`src/rtl/imem_port_arbiter_if.sv`:
```
// Signal bundle for the shared instruction-memory port: IF fetch path, loader write stream, memory side.
interface imem_port_arbiter_if #(
  parameter int ADDR_W = 12
);
  logic [31:0]       fetch_addr_i;
  logic [31:0]       fetch_instr_o;
  logic              fetch_stall_o;
  logic              ldr_valid_i;
  logic              ldr_ready_o;
  logic [31:0]       ldr_addr_i;
  logic [31:0]       ldr_data_i;
  logic [3:0]        ldr_be_i;
  logic              ldr_done_i;
  logic              core_hold_o;
  logic [15:0]       ldr_wr_cnt_o;
  logic [ADDR_W-1:0] mem_addr_o;
  logic              mem_we_o;
  logic [3:0]        mem_be_o;
  logic [31:0]       mem_wdata_o;
  logic [31:0]       mem_rdata_i;

  // Arbiter side: owns the memory port and answers both requesters.
  modport master (
    input  fetch_addr_i, ldr_valid_i, ldr_addr_i, ldr_data_i, ldr_be_i, ldr_done_i, mem_rdata_i,
    output fetch_instr_o, fetch_stall_o, ldr_ready_o, core_hold_o, ldr_wr_cnt_o,
           mem_addr_o, mem_we_o, mem_be_o, mem_wdata_o
  );

  modport slave (
    output fetch_addr_i, ldr_valid_i, ldr_addr_i, ldr_data_i, ldr_be_i, ldr_done_i, mem_rdata_i,
    input  fetch_instr_o, fetch_stall_o, ldr_ready_o, core_hold_o, ldr_wr_cnt_o,
           mem_addr_o, mem_we_o, mem_be_o, mem_wdata_o
  );
endinterface

```
`src/rtl/imem_port_arbiter.sv`:
```
// IMEM port arbiter: combinational grant (0 cycles), loader waits 1 cycle from RUN, bursts capped at MAX_BURST.
// Backpressure: loader via ldr_ready_o, fetch via fetch_stall_o + NOP. IMEM_ARB_BOOT_EN adds the BOOT hold state.
module imem_port_arbiter #(
  parameter int          ADDR_W    = 12,
  parameter int          MAX_BURST = 8,
  parameter logic [31:0] NOP_INSTR = 32'h0000_0013
) (
  input  logic                clk_i,
  input  logic                rst_i,
  imem_port_arbiter_if.master bus
);

  typedef struct packed {
    logic [ADDR_W-1:0] addr;
    logic              we;
    logic [3:0]        be;
    logic [31:0]       wdata;
  } mem_req_t;

  typedef enum logic [1:0] {
    ST_RUN   = 2'd0,
    ST_LOAD  = 2'd1,
    ST_FSLOT = 2'd2
`ifdef IMEM_ARB_BOOT_EN
    , ST_BOOT = 2'd3
`endif
  } state_e;

`ifdef IMEM_ARB_BOOT_EN
  localparam state_e RST_STATE = ST_BOOT;
`else
  localparam state_e RST_STATE = ST_RUN;
`endif

  localparam logic [7:0] BURST_LAST = 8'(MAX_BURST - 1);

  state_e      state_q, state_d;
  logic [7:0]  burst_q, burst_d;
  logic [15:0] cnt_q, cnt_d;
  logic        ldr_gnt;
  logic        core_hold;
  logic        ldr_hs;
  mem_req_t    req;

  always_ff @(posedge clk_i or posedge rst_i) begin
    if (rst_i) begin
      state_q <= RST_STATE;
      burst_q <= '0;
      cnt_q   <= '0;
    end else begin
      state_q <= state_d;
      burst_q <= burst_d;
      cnt_q   <= cnt_d;
    end
  end

  always_comb begin
    state_d   = state_q;
    burst_d   = burst_q;
    ldr_gnt   = 1'b0;
    core_hold = 1'b0;
    case (state_q)
`ifdef IMEM_ARB_BOOT_EN
      ST_BOOT: begin
        ldr_gnt   = 1'b1;
        core_hold = 1'b1;
        burst_d   = '0;
        if (bus.ldr_done_i) state_d = ST_RUN;
      end
`endif
      // Fetch is served while a fresh loader request waits one cycle.
      ST_RUN: begin
        burst_d = '0;
        if (bus.ldr_valid_i) state_d = ST_LOAD;
      end
      ST_LOAD: begin
        if (bus.ldr_valid_i) begin
          ldr_gnt = 1'b1;
          if (burst_q == BURST_LAST) begin
            state_d = ST_FSLOT;
            burst_d = '0;
          end else begin
            burst_d = burst_q + 8'd1;
          end
        end else begin
          state_d = ST_RUN;
          burst_d = '0;
        end
      end
      ST_FSLOT: begin
        burst_d = '0;
        state_d = bus.ldr_valid_i ? ST_LOAD : ST_RUN;
      end
      default: begin
        state_d = RST_STATE;
        burst_d = '0;
      end
    endcase
  end

  // Async reset must kill an in-flight write in the same cycle, so the strobe is gated by rst_i.
  assign ldr_hs = ldr_gnt & bus.ldr_valid_i & ~rst_i;

  always_comb begin
    cnt_d = cnt_q;
    if (ldr_hs && (cnt_q != 16'hFFFF)) cnt_d = cnt_q + 16'd1;
  end

  always_comb begin
    req.addr  = bus.fetch_addr_i[ADDR_W+1:2];
    req.we    = 1'b0;
    req.be    = 4'b0000;
    req.wdata = bus.ldr_data_i;
    if (ldr_gnt) begin
      req.addr = bus.ldr_addr_i[ADDR_W+1:2];
      req.we   = ldr_hs;
      req.be   = bus.ldr_be_i;
    end
  end

  assign bus.mem_addr_o    = req.addr;
  assign bus.mem_we_o      = req.we;
  assign bus.mem_be_o      = req.be;
  assign bus.mem_wdata_o   = req.wdata;
  assign bus.ldr_ready_o   = ldr_gnt & ~rst_i;
  assign bus.fetch_stall_o = ldr_gnt;
  assign bus.fetch_instr_o = ldr_gnt ? NOP_INSTR : bus.mem_rdata_i;
  assign bus.core_hold_o   = core_hold;
  assign bus.ldr_wr_cnt_o  = cnt_q;

  logic unused_bits;
`ifdef IMEM_ARB_BOOT_EN
  assign unused_bits = ^{bus.fetch_addr_i[31:ADDR_W+2], bus.fetch_addr_i[1:0],
                         bus.ldr_addr_i[31:ADDR_W+2], bus.ldr_addr_i[1:0]};
`else
  assign unused_bits = ^{bus.fetch_addr_i[31:ADDR_W+2], bus.fetch_addr_i[1:0],
                         bus.ldr_addr_i[31:ADDR_W+2], bus.ldr_addr_i[1:0], bus.ldr_done_i};
`endif

  a_we_has_rdy: assert property (@(posedge clk_i) disable iff (rst_i)
    bus.mem_we_o |-> bus.ldr_ready_o);
  a_stall_is_ldr: assert property (@(posedge clk_i) disable iff (rst_i)
    bus.fetch_stall_o == bus.ldr_ready_o);
  a_burst_bound: assert property (@(posedge clk_i) disable iff (rst_i)
    int'(burst_q) < MAX_BURST);
  a_cnt_mono: assert property (@(posedge clk_i) disable iff (rst_i)
    cnt_q >= $past(cnt_q));

endmodule

```
`src/flat_wrapper.sv`:
```
// flat-port wrapper written by rule: the top's interface ports become plain ports
module imem_port_arbiter_flat 
#(
  parameter int          ADDR_W    = 12,
  parameter int          MAX_BURST = 8,
  parameter logic [31:0] NOP_INSTR = 32'h0000_0013
)
  (clk_i, rst_i, bus_fetch_addr_i, bus_ldr_valid_i, bus_ldr_addr_i, bus_ldr_data_i, bus_ldr_be_i, bus_ldr_done_i, bus_mem_rdata_i, bus_fetch_instr_o, bus_fetch_stall_o, bus_ldr_ready_o, bus_core_hold_o, bus_ldr_wr_cnt_o, bus_mem_addr_o, bus_mem_we_o, bus_mem_be_o, bus_mem_wdata_o);
  imem_port_arbiter_if #(.ADDR_W(ADDR_W)) bus_i ();
  input  logic clk_i;
  input  logic rst_i;
  input wire logic [$bits(bus_i.fetch_addr_i)-1:0] bus_fetch_addr_i;
  input wire logic [$bits(bus_i.ldr_valid_i)-1:0] bus_ldr_valid_i;
  input wire logic [$bits(bus_i.ldr_addr_i)-1:0] bus_ldr_addr_i;
  input wire logic [$bits(bus_i.ldr_data_i)-1:0] bus_ldr_data_i;
  input wire logic [$bits(bus_i.ldr_be_i)-1:0] bus_ldr_be_i;
  input wire logic [$bits(bus_i.ldr_done_i)-1:0] bus_ldr_done_i;
  input wire logic [$bits(bus_i.mem_rdata_i)-1:0] bus_mem_rdata_i;
  output wire logic [$bits(bus_i.fetch_instr_o)-1:0] bus_fetch_instr_o;
  output wire logic [$bits(bus_i.fetch_stall_o)-1:0] bus_fetch_stall_o;
  output wire logic [$bits(bus_i.ldr_ready_o)-1:0] bus_ldr_ready_o;
  output wire logic [$bits(bus_i.core_hold_o)-1:0] bus_core_hold_o;
  output wire logic [$bits(bus_i.ldr_wr_cnt_o)-1:0] bus_ldr_wr_cnt_o;
  output wire logic [$bits(bus_i.mem_addr_o)-1:0] bus_mem_addr_o;
  output wire logic [$bits(bus_i.mem_we_o)-1:0] bus_mem_we_o;
  output wire logic [$bits(bus_i.mem_be_o)-1:0] bus_mem_be_o;
  output wire logic [$bits(bus_i.mem_wdata_o)-1:0] bus_mem_wdata_o;
  assign bus_i.fetch_addr_i = bus_fetch_addr_i;
  assign bus_i.ldr_valid_i = bus_ldr_valid_i;
  assign bus_i.ldr_addr_i = bus_ldr_addr_i;
  assign bus_i.ldr_data_i = bus_ldr_data_i;
  assign bus_i.ldr_be_i = bus_ldr_be_i;
  assign bus_i.ldr_done_i = bus_ldr_done_i;
  assign bus_i.mem_rdata_i = bus_mem_rdata_i;
  assign bus_fetch_instr_o = bus_i.fetch_instr_o;
  assign bus_fetch_stall_o = bus_i.fetch_stall_o;
  assign bus_ldr_ready_o = bus_i.ldr_ready_o;
  assign bus_core_hold_o = bus_i.core_hold_o;
  assign bus_ldr_wr_cnt_o = bus_i.ldr_wr_cnt_o;
  assign bus_mem_addr_o = bus_i.mem_addr_o;
  assign bus_mem_we_o = bus_i.mem_we_o;
  assign bus_mem_be_o = bus_i.mem_be_o;
  assign bus_mem_wdata_o = bus_i.mem_wdata_o;
  imem_port_arbiter #(.ADDR_W(ADDR_W), .MAX_BURST(MAX_BURST), .NOP_INSTR(NOP_INSTR)) u_core (.clk_i(clk_i), .rst_i(rst_i), .bus(bus_i));
endmodule
```
`config.mk`:
```
export PLATFORM = ihp-sg13g2
export DESIGN_NAME = imem_port_arbiter_flat
export DESIGN_NICKNAME = d
export VERILOG_FILES = /design/src/rtl/imem_port_arbiter_if.sv /design/src/rtl/imem_port_arbiter.sv /design/src/flat_wrapper.sv
export SDC_FILE = /design/constraint.sdc
export NUM_CORES = 1
export LEC_CHECK = 0
export BUFFER_PORTS_ARGS = -buffer_cell sg13g2_buf_2
export CAP_MARGIN = 30
export CORE_ASPECT_RATIO = 1.2
export CORE_MARGIN = 20
export CORE_UTILIZATION = 35
export CTS_CLUSTER_SIZE = 7
export DETAILED_ROUTE_END_ITERATION = 8
export GPL_TIMING_DRIVEN = 0
export HOLD_SLACK_MARGIN = 0.12
export PLACE_DENSITY_LB_ADDON = 0.05
export SLEW_MARGIN = 20
export SYNTH_ARGS = -nofsm -noshare
export SYNTH_HDL_FRONTEND = slang
export SYNTH_SLANG_ARGS = --single-unit
```
`constraint.sdc`:
```
create_clock -name clk_i -period 1.3 [get_ports clk_i]
set_input_delay 0.13 -clock clk_i [delete_from_list [all_inputs] [get_ports clk_i]]
set_output_delay 0.13 -clock clk_i [all_outputs]
set_load 0.01 [all_outputs]
```
==> summary.md, run 1 <==
| Metric | Value |
|---|---|
| Synth Instances | 208 |
| Critical Path AT | 1.30 ns |
| Dominant synthesized flop cell | dfrbpq_1 |
| Seq cells post-synth | 26 |
| Setup violators final | 0 |
| Status | complete, no violations |
| Router iterations before antenna repair | 4 |
| LEAKAGE | 0.255 µW |
| Latest clock arrival within the worst-skew pair | 0.19 ns |
| Global-route wire length before repair | 14700 µm |
| Reg2Reg Setup Slack | 0.08 ns |
| Tightest Pin Transition | 0.299 ns |
| Syn_nets | 344 |
| GR Util All Layers | 0.0765 |
| Num CTS Buffers | 5 |
| # rows | 26 |
| Die Ht | 142 µm |
| CP Capture Type | flip-flop |
| Slew margin rel. | 0.881 |
| Placer Congestion | 0.644 |
| Total number of vias | 1922 |
| CTS tree | done |
| Clock root buffer | buf_4 |
| Per-cell routed wire length | 27.0 µm |
| Area growth syn-to-layout | 57.0% |
| CP Launch Point | u_core.bus.ldr_wr_cnt_o[8]$_DFFE_PP0P_ |
| Mapped Area | 3060 µm² |
| Synth warn | 1 |
| Unrepaired setup endpoints after global routing | no |
| Distinct cells, synth | 25 |
| Maximum root-to-sink buffer count | 2 |
| Crit path time final | 1.22 ns |
| Worst Skew | 0.00338 ns |
| Core box area | 8350 µm² |
| TAP cells | 0 |
| Slew Limit Fails | 0 |
| Kind of start point of the critical path | flip-flop |
| Nets | 533 |
| Clk sinks | 26 |
| Die width | 125 µm |
| Cell Count, Final, Fillers Out | 397 |
| Finished Cell Area | 4810 µm² |
| Reg clk slew, reported paths | 0.05 ns |
| Vias in the first global route | 1923 |
| Hold Path Class | primary input to flip-flop |
| Hold Violations, Final | 0 |
| Starting Density | 0.367 |
| HPWL Detailed | 9500 µm |
| # placed instances | 381 |
| Seq/Total Area, Yosys | 0.416 |
| Hold Crit Start | rst_i |
| Worst EP required | 1.38 ns |
| DRT iter0 DRCs | 90 |
| Total Wirelength | 10700 µm |
| Fmax | 0.823 GHz |
| # diodes | 0 |
| DRT antenna net count | 0 |
| Worst r2r src | u_core.bus.ldr_wr_cnt_o[8]$_DFFE_PP0P_ |
| Max-fanout violation count | 0 |
| Largest net degree at the start of global routing | 9 |
| Die ar. | 17900 µm² |
| Final period utilization | 0.935 |
| Port Buffers | 161 |
| Grt total ovfl | 0 |
| Cell Area, Placed | 4610 µm² |
| Initial antenna violation count | 0 |
| I/O pin cnt | 236 |
| DRC | 0 |
| Largest fanout on the critical path | 5 |
| Crit Path Class | flip-flop to flip-flop |
| Max cap viols | 0 |
| Peak supply drop | 0.00569 V |
| Via density | 4.84 |
| Synthesized area per cell | 14.7 µm² |
| H-tree depth | 2 |
| Share of cells above drive strength 1 | 0.441 |
| PwrDens | 423 nW/µm² |
==> report_power, final <==
| part | total [µW] | internal, µW | switching, µW |
|---|---|---|---|
| Sequential | 1240 | 1180 | 55.2 |
| Combinational | 486 | 262 | 225 |
| Clock | 311 | 147 | 164 |
==> synth_stat cells (3+ instances only) <==
| cell | n | share of area |
|---|---|---|
| inv_1 | 5 | 0.0089 |
| dfrbpq_1 | 26 | 0.42 |
| nor2_1 | 14 | 0.033 |
| buf_1 | 41 | 0.097 |
| nand3_1 | 7 | 0.021 |
| nand4_1 | 6 | 0.021 |
| nand2_1 | 11 | 0.026 |
| and2_1 | 37 | 0.11 |
| a21oi_1 | 8 | 0.024 |
| mux2_1 | 18 | 0.11 |
| xor2_1 | 5 | 0.024 |
| o21ai_1 | 4 | 0.012 |
| nand2b_1 | 5 | 0.015 |
| nand3b_1 | 3 | 0.012 |
| xnor2_1 | 4 | 0.019 |
==> per-layer routing <==
layer	global-route usage	vias up	routed length [µm]
Metal5	0	-	0
Metal4	0	0	37
Metal3	0.137	12	5490
Metal2	0.172	862	5200
Metal1	-	1048	-
==> what timing repair did <==
action | in CTS | in global routing
hold endpoints to repair | 1 | 0
setup buffers | 2 | 6
endpoints found under the setup margin | 32 | 32
gates resized for setup | 4 | 7
pin swaps | 0 | 2
hold buffers | 1 | 0
==> cells in the final DEF, fill, tap and decap left out, types with 6 or more instances in the layout <==
cell type  netlist  routed
a21oi_1          8       8
and2_1          37      37
buf_1           41      53
buf_2            0     166
buf_4            0       7
dfrbpq_1        26      26
inv_1            5       7
mux2_1          18      18
nand2_1         11      11
nand3_1          7       7
nand4_1          6       6
nor2_1          14      14
==> layout make-up <==
type	count	area, µm²
Timing Repair Buffer	182	1660
Sequential cell	26	1270
Fill cell	462	3540
Clock inverter	2	10.9
Clock buffer	5	72.6
Buffer	41	299
Inverter	5	27.2
Multi-Input combinational cell	135	1460
Tie cell	1	7.26
==> per-stage QoR <==
stage	setup TNS [ns]	setup slack (ns)	hold slack [ns]	total power [µW]	utilization
global route	0	0.00436	0.250	2120	0.576
CTS	0	0.00846	0.225	2040	0.567
detailed placement	-0.0207	-0.0207	0.296	1730	0.552
global placement	-0.0655	-0.0613	0.296	1720	0.542
floorplan	0	0.103	0.217	1450	-
finish	0	0.0847	0.224	2030	0.576
==> cell families after synthesis <==
kind of cell              count (synthesis)  synth area share
and+or+nand+nor                          95             0.287
buffers and inverters                    46             0.106
DFF                                      26             0.416
muxes                                    18             0.107
AOI/OAI and AO/OA                        13            0.0397
xor gates and xnor gates                  9            0.0427
other                                     1           0.00237
==> registers in the layout, summed over array words and instances, names as in the netlist <==
signal,flops
u_core.state_q,2
u_core.bus.ldr_wr_cnt_o,16
u_core.burst_q,8
==> worst max-delay path, stage by stage, from the launching register on <==
cell      delay (ns)
dfrbpq_1        0.24
nand4_1         0.22
nor2_1          0.25
and4_1          0.23
mux2_1          0.16
==> worst paths after layout <==
| check | end | cells after the start |
|---|---|---|
| worst max register to register | u_core.bus.ldr_wr_cnt_o[14]$_DFFE_PP0P_ | 4 |
| worst min-delay path | u_core.bus.ldr_wr_cnt_o[1]$_DFFE_PP0P_ | 4 |
| worst min register to register | u_core.bus.ldr_wr_cnt_o[3]$_DFFE_PP0P_ | 2 |
| max in group asynchronous | u_core.burst_q[7]$_DFF_PP0_ | 4 |
| worst max-delay path | u_core.bus.ldr_wr_cnt_o[14]$_DFFE_PP0P_ | 4 |
| min in group asynchronous | u_core.bus.ldr_wr_cnt_o[9]$_DFFE_PP0P_ | 4 |
Power figures use the tool's default switching activity.
==> run 2: changes to the inputs <==
--- a/config.mk
+++ b/config.mk
@@ -15,6 +15,7 @@
 export GPL_TIMING_DRIVEN = 0
 export HOLD_SLACK_MARGIN = 0.12
 export PLACE_DENSITY_LB_ADDON = 0.05
+export RECOVER_POWER = 100
 export SLEW_MARGIN = 20
 export SYNTH_ARGS = -nofsm -noshare
 export SYNTH_HDL_FRONTEND = slang
==> run 2 against run 1 <==
Net effect: count of clock-buffer cells in the layout stayed put; sequential share of layout area increased by 0.93 points; global-route usage did not move; cell count unchanged; utilization down 2.0 points; design area shrank 3.4%; critical path depth stayed put; critical endpoint unchanged; highest routed layer unchanged.
==> summary.md, run 2 (synthesis results as in run 1) <==
| Metric | Value |
|---|---|
| Reg clk slew, reported paths | 0.05 ns |
| Area growth syn-to-layout | 51.7% |
| Share of cells above drive strength 1 | 0.214 |
| Die ar. | 17900 µm² |
| Status | complete, no violations |
| Num CTS Buffers | 5 |
| Maximum root-to-sink buffer count | 2 |
| Vias in the first global route | 1923 |
| Nets | 533 |
| Max-fanout violation count | 0 |
| WL Metal3 | 5460 µm |
| Port Buffers | 161 |
| WHS Path Cells | 4 |
| Final period utilization | 0.939 |
| Cells on worst reg2reg path | 4 |
| Unrepaired setup endpoints after global routing | no |
| Critical Path AT | 1.30 ns |
| Die Ht | 142 µm |
| Largest net degree at the start of global routing | 9 |
| Latest clock arrival within the worst-skew pair | 0.19 ns |
| Router iterations before antenna repair | 4 |
| # rows | 26 |
| Largest fanout on the critical path | 6 |
| Hold Path Class | primary input to flip-flop |
| Crit Path Class | flip-flop to flip-flop |
| Per-cell routed wire length | 26.7 µm |
| PwrDens | 428 nW/µm² |
| DRC | 0 |
| Global-route wire length before repair | 14700 µm |
| Max cap viols | 0 |
| Fmax | 0.819 GHz |
| Pre-CTS setup slack | -0.0207 ns |
| Detail Route Metal4 WL | 30 µm |
| HPWL Detailed | 9500 µm |
| Slew margin rel. | 0.884 |
| Hold slack | 0.236 ns |
| Total Wirelength | 10600 µm |
| Slowest-stage cell, CP | dfrbpq_1 |
| Setup violators final | 0 |
| Total number of vias | 1937 |
| GR Util All Layers | 0.0765 |
| Clk sinks | 26 |
| Placer Congestion | 0.644 |
| Fin Setup TNS | 0 ns |
| Final worst setup slack | 0.0794 ns |
| Peak supply drop | 0.00487 V |
| H-tree depth | 2 |
| Die width | 125 µm |
| # diodes | 0 |
| TAP cells | 0 |
| Commonest non-fill, non-tap cell in the layout | buf_1 |
| Grt total ovfl | 0 |
| Filler cell count | 525 |
| Starting Density | 0.367 |
| Slew Limit Fails | 0 |
| LEAKAGE | 0.251 µW |
| Metal2 Wirelength | 5100 µm |
| Tightest Pin Transition | 0.292 ns |
| I/O pin cnt | 236 |
| DRT iter0 DRCs | 94 |
| Final core utilization | 0.556 |
| Worst EP required | 1.38 ns |
| Clock root buffer | buf_4 |
| Kind of start point of the critical path | flip-flop |
| Crit path time final | 1.22 ns |
| DRT antenna net count | 0 |
| Core box area | 8350 µm² |
| Initial antenna violation count | 0 |
| CP Capture Type | flip-flop |
| Most frequent cells in the layout | 143 x buf_1, 76 x buf_2, 37 x and2_1 |
| Max FFs per register | 16 |
| CP Cell Sequence | nand4_1 > nor2_1 > and4_1 > mux2_1 |
| Worst Skew | 0.00404 ns |
| Hold Violations, Final | 0 |
| Via density | 4.88 |
| Slowest cell delay on critical path | 0.25 ns |
| CTS tree | done |
==> run 2: final timing paths <==
path | endpoint | slack, ns | startpoint
min reg2reg | u_core.bus.ldr_wr_cnt_o[3]$_DFFE_PP0P_ | 0.31 | u_core.bus.ldr_wr_cnt_o[3]$_DFFE_PP0P_
max in group asynchronous | u_core.bus.ldr_wr_cnt_o[10]$_DFFE_PP0P_ | 0.73 | rst_i
max | u_core.bus.ldr_wr_cnt_o[14]$_DFFE_PP0P_ | 0.08 | u_core.bus.ldr_wr_cnt_o[7]$_DFFE_PP0P_
max reg2reg | u_core.bus.ldr_wr_cnt_o[14]$_DFFE_PP0P_ | 0.08 | u_core.bus.ldr_wr_cnt_o[7]$_DFFE_PP0P_
min in group asynchronous | u_core.bus.ldr_wr_cnt_o[9]$_DFFE_PP0P_ | 0.43 | rst_i
min | u_core.bus.ldr_wr_cnt_o[1]$_DFFE_PP0P_ | 0.24 | rst_i
==> run 2: what timing repair did <==
item | 4_1_cts | 5_1_grt
endpoints found under the setup margin | 32 | 32
gates resized for setup | 4 | 7
hold buffers | 1 | 0
setup buffers | 2 | 6
pin swaps | 0 | 2
endpoints found under the hold margin | 1 | 0
==> run 2: cell type report <==
class / instances / area, µm² / area share
repair buffers: 182 / 1500 / 0.322
multi-input cells: 135 / 1460 / 0.314
flip-flops and latches: 26 / 1270 / 0.274
plain buffers: 41 / 299 / 0.0645
clock buffers: 5 / 72.6 / 0.0156
inverters: 5 / 27.2 / 0.00586
clock inverters: 2 / 10.9 / 0.00234
tie cells: 1 / 7.26 / 0.00156
==> run 2: worst max-delay path: cells and delay by family, from the launching register on <==
family | cells | cell delay [ns]
mux | 1 | 0.16
simple gates | 3 | 0.70
flops | 1 | 0.25
==> run 2: stage by stage <==
step           power [µW]  cell area, µm²  std cells
6_report             1990            4640        397
5_1_grt              2080            4640        397
4_1_cts              2040            4730        391
3_5_place_dp         1730            4610        381
3_3_place_gp         1720            4520        369
2_1_floorplan        1450            3060        208
==> run 2: report_power, final <==
part           internal, µW  switching (µW)
Combinational           222             221
Clock                   147             163
Sequential             1180            53.2
==> run 2: per-layer routing <==
layer,vias up,track usage,part of all wire
Metal1,1053,-,-
Metal2,876,0.172,0.48
Metal3,8,0.137,0.52
Metal4,0,0,0.0028
Metal5,-,0,0
